==> src/rtl/mode_counter_pkg.sv <==
// mode_counter_pkg
//   Shared definitions for mode_counter_n and its prescaler.
//   SEL_*      : encodings of the 2-bit select input (hold/down/up/load).
//   clamp_load : limits a load value to the highest legal count.
package mode_counter_pkg;

    localparam logic [1:0] SEL_HOLD = 2'b00;
    localparam logic [1:0] SEL_DOWN = 2'b01;
    localparam logic [1:0] SEL_UP   = 2'b10;
    localparam logic [1:0] SEL_LOAD = 2'b11;

    // Values above max would be unreachable counts, so they collapse to max.
    function automatic int unsigned clamp_load(input int unsigned value, input int unsigned max);
        return (value > max) ? max : value;
    endfunction

endpackage

==> src/rtl/mode_counter_n_tick_prescaler.sv <==
// tick_prescaler
//   Counts enabled clock edges 0..PRESCALE-1 and flags the edge where the
//   phase wraps.
// Ports:
//   clock   in  rising-edge clock
//   Reset   in  asynchronous active-high reset
//   En      in  enable; 0 freezes the phase
//   clear   in  forces the phase back to 0 on an enabled edge
//   tick_en out combinational: this enabled edge completes a prescale period
//   tick    out registered copy of tick_en (one-cycle strobe)
module tick_prescaler #(
    parameter int PRESCALE = 1
) (
    input  logic clock,
    input  logic Reset,
    input  logic En,
    input  logic clear,
    output logic tick_en,
    output logic tick
);

    localparam int CW = (PRESCALE > 1) ? $clog2(PRESCALE) : 1;
    localparam logic [CW-1:0] LAST = CW'(PRESCALE - 1);

    logic [CW-1:0] phase;

    assign tick_en = En && (phase == LAST);

    always_ff @(posedge clock or posedge Reset) begin
        if (Reset) begin
            phase <= '0;
            tick  <= 1'b0;
        end else begin
            // The strobe reflects the wrap even on a clearing edge, so
            // PRESCALE=1 always gives tick = En delayed by one cycle.
            tick <= tick_en;
            if (En) begin
                if (clear || tick_en)
                    phase <= '0;
                else
                    phase <= phase + CW'(1);
            end
        end
    end

endmodule

==> src/rtl/mode_counter_n.sv <==
// mode_counter_n
//   Modulo (MAX_COUNT+1) counter with hold/down/up/load modes, enable and
//   prescaler. tc pulses for one cycle on a wrap step.
//   Optional macro COUNTER_SATURATE_EN: up at MAX_COUNT / down at 0 hold the
//   count instead of wrapping, and tc pulses on each such blocked step.
// Ports:
//   clock       in  rising-edge clock
//   Reset       in  asynchronous active-high reset
//   En          in  count enable; 0 freezes count and prescaler
//   select      in  mode: 00 hold, 01 down, 10 up, 11 load
//   load_value  in  value captured in load mode (clamped to MAX_COUNT)
//   count       out current count (registered)
//   tc          out terminal-count pulse (registered)
//   tick        out prescaler step strobe (registered)
module mode_counter_n
    import mode_counter_pkg::*;
#(
    parameter int WIDTH     = 4,
    parameter int MAX_COUNT = (1 << WIDTH) - 1,
    parameter int PRESCALE  = 1
) (
    input  logic             clock,
    input  logic             Reset,
    input  logic             En,
    input  logic [1:0]       select,
    input  logic [WIDTH-1:0] load_value,
    output logic [WIDTH-1:0] count,
    output logic             tc,
    output logic             tick
);

    localparam logic [WIDTH-1:0] MAX = WIDTH'(MAX_COUNT);

    logic step;
    logic load;

    assign load = En && (select == SEL_LOAD);

    tick_prescaler #(
        .PRESCALE(PRESCALE)
    ) u_prescaler (
        .clock  (clock),
        .Reset  (Reset),
        .En     (En),
        .clear  (load),
        .tick_en(step),
        .tick   (tick)
    );

    always_ff @(posedge clock or posedge Reset) begin
        if (Reset) begin
            count <= '0;
            tc    <= 1'b0;
        end else begin
            tc <= 1'b0;
            if (load) begin
                count <= WIDTH'(clamp_load(int'(load_value), MAX_COUNT));
            end else if (step && select == SEL_UP) begin
                if (count == MAX) begin
`ifdef COUNTER_SATURATE_EN
                    count <= count;
`else
                    count <= '0;
`endif
                    tc <= 1'b1;
                end else begin
                    count <= count + WIDTH'(1);
                end
            end else if (step && select == SEL_DOWN) begin
                if (count == '0) begin
`ifdef COUNTER_SATURATE_EN
                    count <= count;
`else
                    count <= MAX;
`endif
                    tc <= 1'b1;
                end else begin
                    count <= count - WIDTH'(1);
                end
            end
        end
    end

endmodule
==> config.mk <==
export PLATFORM = ihp-sg13g2
export DESIGN_NAME = mode_counter_n
export DESIGN_NICKNAME = d
export VERILOG_FILES = /design/src/rtl/mode_counter_pkg.sv /design/src/rtl/mode_counter_n_tick_prescaler.sv /design/src/rtl/mode_counter_n.sv
export SDC_FILE = /design/constraint.sdc
export NUM_CORES = 1
export LEC_CHECK = 0
export ABC_AREA = 1
export BUFFER_PORTS_ARGS = -buffer_cell sg13g2_buf_2
export CAP_MARGIN = 20
export CELL_PAD_IN_SITES_DETAIL_PLACEMENT = 0
export CELL_PAD_IN_SITES_GLOBAL_PLACEMENT = 2
export CORE_AREA = 17 17 80 83
export DETAILED_ROUTE_END_ITERATION = 10
export DIE_AREA = 0 0 97 100
export GPL_TIMING_DRIVEN = 0
export PLACE_DENSITY_LB_ADDON = 0.05
export SLEW_MARGIN = 5
export SYNTH_ARGS = -nofsm -noshare
export SYNTH_HDL_FRONTEND = slang
export SYNTH_SLANG_ARGS = --single-unit
export TNS_END_PERCENT = 10
==> constraint.sdc <==
create_clock -name clock -period 1.34 [get_ports clock]
set_clock_uncertainty 0.05 [all_clocks]
set_input_delay 0.067 -clock clock [delete_from_list [all_inputs] [get_ports clock]]
set_output_delay 0.067 -clock clock [all_outputs]
set_load 0.05 [all_outputs]
==> reports/results.ini, run 1 <==
[timing]
rsz0062_at_grt = false
fmax_mhz = 886
fin_crit_ns = 1.13
period_share = 0.842
max_slew_margin = 0.879
setup_viol = 0
tns_ns = 0
fin_ws_ns = 0.212
drv_fanout = 0
drv_slew = 0
holdWs_ns = 0.0705
final_hold_viol_count = 0
tightest_slew_ns = 0.304

[placement]
place_congestion = 0.470
numPortBuffers = 14
dp_cells = 80
pre_cts_ws_ns = 0.367
dp_hpwl_um = 1340

[die]
tapCellCount = 0
ios = 15
die_w_um = 97
initial_utilization = 0.217
die-area_sq_um = 9700
std_cell_rows = 16
core_sq_um = 3770
fp.dieH_um = 100

[route]
metal3_length_um = 773
avgViaCountPerCell = 5.19
wl_metal2_um = 907
drt_pass1_iterations = 3
vias = 441
wl_metal4_um = 10
drc = 0
drt_wl_total_um = 1690
drt_iter0_markers = 13
routedWlPerCell_um = 19.9
final_antenna_net_count = 0

[final_layout]
drive_gt1_frac = 0.306
final_common_cell = nand2_1
n_antenna_cell = 0
nNetsFinal = 95
area_growth_pct = 21.5
fin_cells = 85
final_cell_mix = nand2_1, buf_2, inv_1, nand3_1, dfrbpq_1

[logic_synthesis]
ys_warn_count = 1
synth_area_leaders = dfrbpq_1, nand2_1, nand3_1
synth.distinct_cells = 15
synthCells = 66
synth_top_area_frac = 0.418
yosysSeqAreaShare = 0.418
synth_top_area_cell = dfrbpq_1
syn_area_sq_um = 820
ys_seq_elements = 7
syn_avg_cell_area_sq_um = 12.4
synth_fp_nets = 75

[clock_tree]
cts_resized = 0
cts_buffer_depth = 2
worstSkewPairLatency_ns = 0.15
root_buffer = buf_2
cts-buffers-inserted = 3
clock_sinks = 7
post-cts-setup-buffers = 0
clk_pin_slew_ns = 0.05
cts_tree = done
cts_max_level = 1

[worst_setup_path]
r2r_cells = 7
cp-end-kind = register
path_max_fanout = 8
path_cells = dlygate4sd3_1 > buf_2 > nand2_2 > nor2_2 > nor3_2 > a21oi_1 > nand2_1 > nand2_1
crit_required_ns = 1.33
cp_num_buf_inv = 2
worst-path-stages = 8
arrival_ns = 1.12
path_class = in -> reg
crit_top_cell = nand2_1
slowest_stage = dlygate4sd3_1
cpLargestDelayFamily = simple AND/OR/NAND/NOR gates
max_stage_delay_ns = 0.36
critPathLaunchType = primary input

[run_status]
status = finished clean

[global_route]
overflow = 0
metal3_usage = 0.0471
grt_start_max_net_pins = 9
metal2_usage = 0.0682
top_usage_layer = Metal2
grt_usage = 0.0281
grt_pass1_vias = 457
use_metal4 = 0
grt_pass1_wl_um = 2790
antenna_found_initial = 0

[flow_run]
max_cap_viol_count = 0

[pwr]
p_sw_frac = 0.350
ir_worst_vdd_v = 0.00445
p_clk_frac = 0.127
leakage_nw = 173
p_per_area_nw_per_um2 = 745
pwr-share-comb = 0.358
p_int_uw = 482
pwr-share-seq = 0.514
power_switching_uw = 259
power_uw = 742

[min_path]
hp-class = in -> reg
min_path_cells = 3

## final cells by class
cell class                      count  area [sq um]
Clock buffer                        3          27.2
Timing Repair Buffer               15           143
Inverter                           13          74.4
Clock inverter                      1          5.44
Sequential cell                     7           343
Fill cell                         284          2780
Multi-Input combinational cell     46           403
## synthesized netlist by cell type
cell       n
a21oi_1    5
dfrbpq_1   7
inv_1     11
inv_2      2
nand2_1   18
nand2_2    2
nand3_1    8
nand3b_1   1
nor2_1     2
nor2_2     4
nor2b_1    1
nor3_1     1
nor3_2     1
o21ai_1    2
or2_1      1
## per-layer routing
metal,share of wire,vias up
Metal2,0.54,188
Metal4,0.0059,0
Metal5,0,-
Metal3,0.46,2
Metal1,-,251
## metrics by stage
step / instance area, sq um / util
after floorplan: 820 / -
after global placement: 947 / 0.251
after detailed placement: 947 / 0.251
after CTS: 980 / 0.260
after global routing: 996 / 0.264
final: 996 / 0.264
## registers in the layout, summed over array words and instances (netlist names)
signal and cells:
count 4, tc 1, u_prescaler.phase 1, u_prescaler.tick 1
## power by group through the flow
stage                     clock [mW]  combinational (mW)  sequential [mW]
after floorplan                    0               0.116            0.456
after global placement             0               0.266            0.385
after detailed placement           0               0.265            0.386
after CTS                     0.0994               0.266            0.382
after global routing           0.108               0.298            0.389
final                         0.0945               0.266            0.382
## cells by family after synthesis
group	share of synthesized area
compound gates	0.0774
buf+inv	0.0907
flops	0.418
simple gates	0.414
## final timing paths
path,slack (ns),endpoint,from
max in group asynchronous,0.98,u_prescaler.tick,Reset
min,0.07,count[0],load_value[0]
min in group asynchronous,0.23,count[3],Reset
max,0.21,count[3],En
max reg2reg,0.37,count[3],u_prescaler.phase
min reg2reg,0.25,u_prescaler.tick,u_prescaler.phase
## what timing repair did
action                                 4_1_cts  5_1_grt
setup endpoints to repair                    0        0
endpoints found under the hold margin        0        1
hold buffers                                 0        1
## worst min-delay path, cell delays in order
cell     delay [ns]
buf_2          0.06
a21oi_1        0.07
o21ai_1        0.05
No activity file was read; power rests on OpenSTA's default activity.
==> inputs of run 2 (changes only) <==
==> constraint.sdc (replaced) <==
create_clock -name clock -period 1 [get_ports clock]
set_clock_uncertainty 0.05 [all_clocks]
set_input_delay 0.05 -clock clock [delete_from_list [all_inputs] [get_ports clock]]
set_output_delay 0.05 -clock clock [all_outputs]
set_load 0.05 [all_outputs]
==> reports/results.ini, run 2 (synthesis gave the netlist of run 1 again) <==
[timing]
fmax_mhz = 1100
tns_ns = 0  ; unchanged
max_slew_margin = 0.917  ; +0.0382
final_hold_viol_count = 0  ; unchanged
drv_slew = 0  ; unchanged
rsz0062_at_grt = false
tightest_slew_ns = 0.208  ; -0.0958 ns
period_share = 0.912
holdWs_ns = 0.00819  ; -0.0623 ns
fin_crit_ns = 0.912
drv_fanout = 0  ; unchanged
setup_viol = 0  ; unchanged

[route]
drc = 0  ; unchanged
drt_wl_total_um = 1750  ; +3.5%
final_antenna_net_count = 0  ; unchanged
routedWlPerCell_um = 20.1  ; +1.1%
avgViaCountPerCell = 5.09  ; -1.9%
vias = 443  ; +0.45%
drt_pass1_iterations = 3  ; unchanged
drt_iter0_markers = 18  ; +5

[final_layout]
largest_reg_flops = 4  ; unchanged
final_cell_mix = nand2_1, buf_2, inv_1, nand3_1, a21oi_1
final_util = 0.275  ; +0.0106
drive_gt1_frac = 0.356  ; +0.0504
regMostFlops = count
n_antenna_cell = 0  ; unchanged
area_growth_pct = 26.3
nNetsFinal = 97  ; +2.1%

[min_path]
hold_start = En
hp-class = in -> reg
hold_end = u_prescaler.tick
min_path_cells = 3  ; unchanged

[clock_tree]
worstSkewPairLatency_ns = 0.15  ; about the same
cts_max_level = 1  ; unchanged
cts_buffer_depth = 2  ; unchanged
clock_sinks = 7  ; unchanged
cts_tree = done
clk_pin_slew_ns = 0.05  ; about the same
cts-buffers-inserted = 3  ; unchanged
root_buffer = buf_2

[die]
die_w_um = 97  ; unchanged
initial_utilization = 0.217  ; unchanged
core_sq_um = 3770  ; unchanged
fp.dieH_um = 100  ; unchanged
ios = 15  ; unchanged
die-area_sq_um = 9700  ; unchanged
tapCellCount = 0  ; unchanged
std_cell_rows = 16  ; unchanged

[pwr]
p_per_area_nw_per_um2 = 977  ; +31%
ir_worst_vdd_v = 0.00622  ; +40%
power_mw = 1.01  ; +36%
leakage_nw = 172  ; -0.30%

[worst_setup_path]
path_max_fanout = 8  ; unchanged
cp-end-kind = register
arrival_ns = 0.90  ; -0.22 ns
r2r_end = count[3]
critPathLaunchType = register
crit_required_ns = 0.99  ; -0.34 ns
regToRegSetupSlack_ns = 0.09  ; -0.28 ns
r2r_cells = 8  ; +1
path_class = reg -> reg
reg2reg_from = u_prescaler.phase

[global_route]
antenna_found_initial = 0  ; unchanged
grt_usage = 0.0290  ; +0.000891
grt_start_max_net_pins = 9  ; unchanged
grt_pass1_vias = 475  ; +3.9%
overflow = 0  ; unchanged
grt_pass1_wl_um = 2840  ; +1.8%

[placement]
dp_hpwl_um = 1330  ; -0.84%
numPortBuffers = 14  ; unchanged
place_congestion = 0.470  ; unchanged

[flow_run]
max_cap_viol_count = 0  ; unchanged

[run_status]
status = finished clean

## run 2: cell count changes in the layout (fill, tap and decap cells not counted)
cell	change
buf_1	+1
buf_8	+1
nand2_1	-1
dfrbpq_2	+3
nand2_2	+1
dfrbpq_1	-3
## run 2: through the flow
stage	setup WS, ns	instance area, sq um	instances
detailed placement	0.0323	949	80
global route	0.00120	1040	87
global placement	0.0349	949	80
floorplan	0.000751	822	66
finish	0.0882	1040	87
CTS	0.0228	998	85
## run 2: layout make-up
| cell class | instances | area, sq um |
|---|---|---|
| multi-input combinational | 46 | 406 |
| fill | 279 | 2740 |
| timing repair buffer | 17 | 174 |
| clock inverter | 1 | 5.44 |
| clock buffer | 3 | 27.2 |
| sequential | 7 | 348 |
| inverter | 13 | 74.4 |
## run 2: routing by layer
metal / routed length [um] / vias to the layer above / share of wire / track usage
Metal5: 0 / - / 0 / 0
Metal4: 11 / 0 / 0.0063 / 0
Metal3: 785 / 4 / 0.45 / 0.0467
Metal2: 953 / 187 / 0.54 / 0.0730
Metal1: - / 252 / - / -
## run 2: repair_timing
| item | 4_1_cts | 5_1_grt |
|---|---|---|
| hold endpoints to repair | 1 | 0 |
| setup buffers | 0 | 2 |
| gates resized for setup | 0 | 3 |
| setup endpoints to repair | 0 | 4 |
| hold buffers | 1 | 0 |
## run 2: report_power, final
| part | internal [mW] | total [mW] | switching, mW |
|---|---|---|---|
| Combinational | 0.128 | 0.362 | 0.234 |
| Sequential | 0.470 | 0.520 | 0.0501 |
| Clock | 0.0623 | 0.130 | 0.0677 |
| Total | 0.660 | 1.01 | 0.352 |
## run 2: how the worst max path moves through the flow
stage               depth (start not counted)              start       end
global route                                8           count[2]  count[3]
CTS                                         7  u_prescaler.phase  count[2]
finish                                      8  u_prescaler.phase  count[3]
global placement                            7  u_prescaler.phase  count[2]
detailed placement                          7  u_prescaler.phase  count[2]
floorplan                                   7           count[1]  count[3]
## run 2: critical path, stage by stage, from the launching register on
cell	delay, ns
dfrbpq_2	0.20
nor2_2	0.09
inv_2	0.04
nor2_2	0.10
nor3_2	0.06
buf_8	0.10
a21oi_1	0.07
nand2_1	0.06
nand2_1	0.03
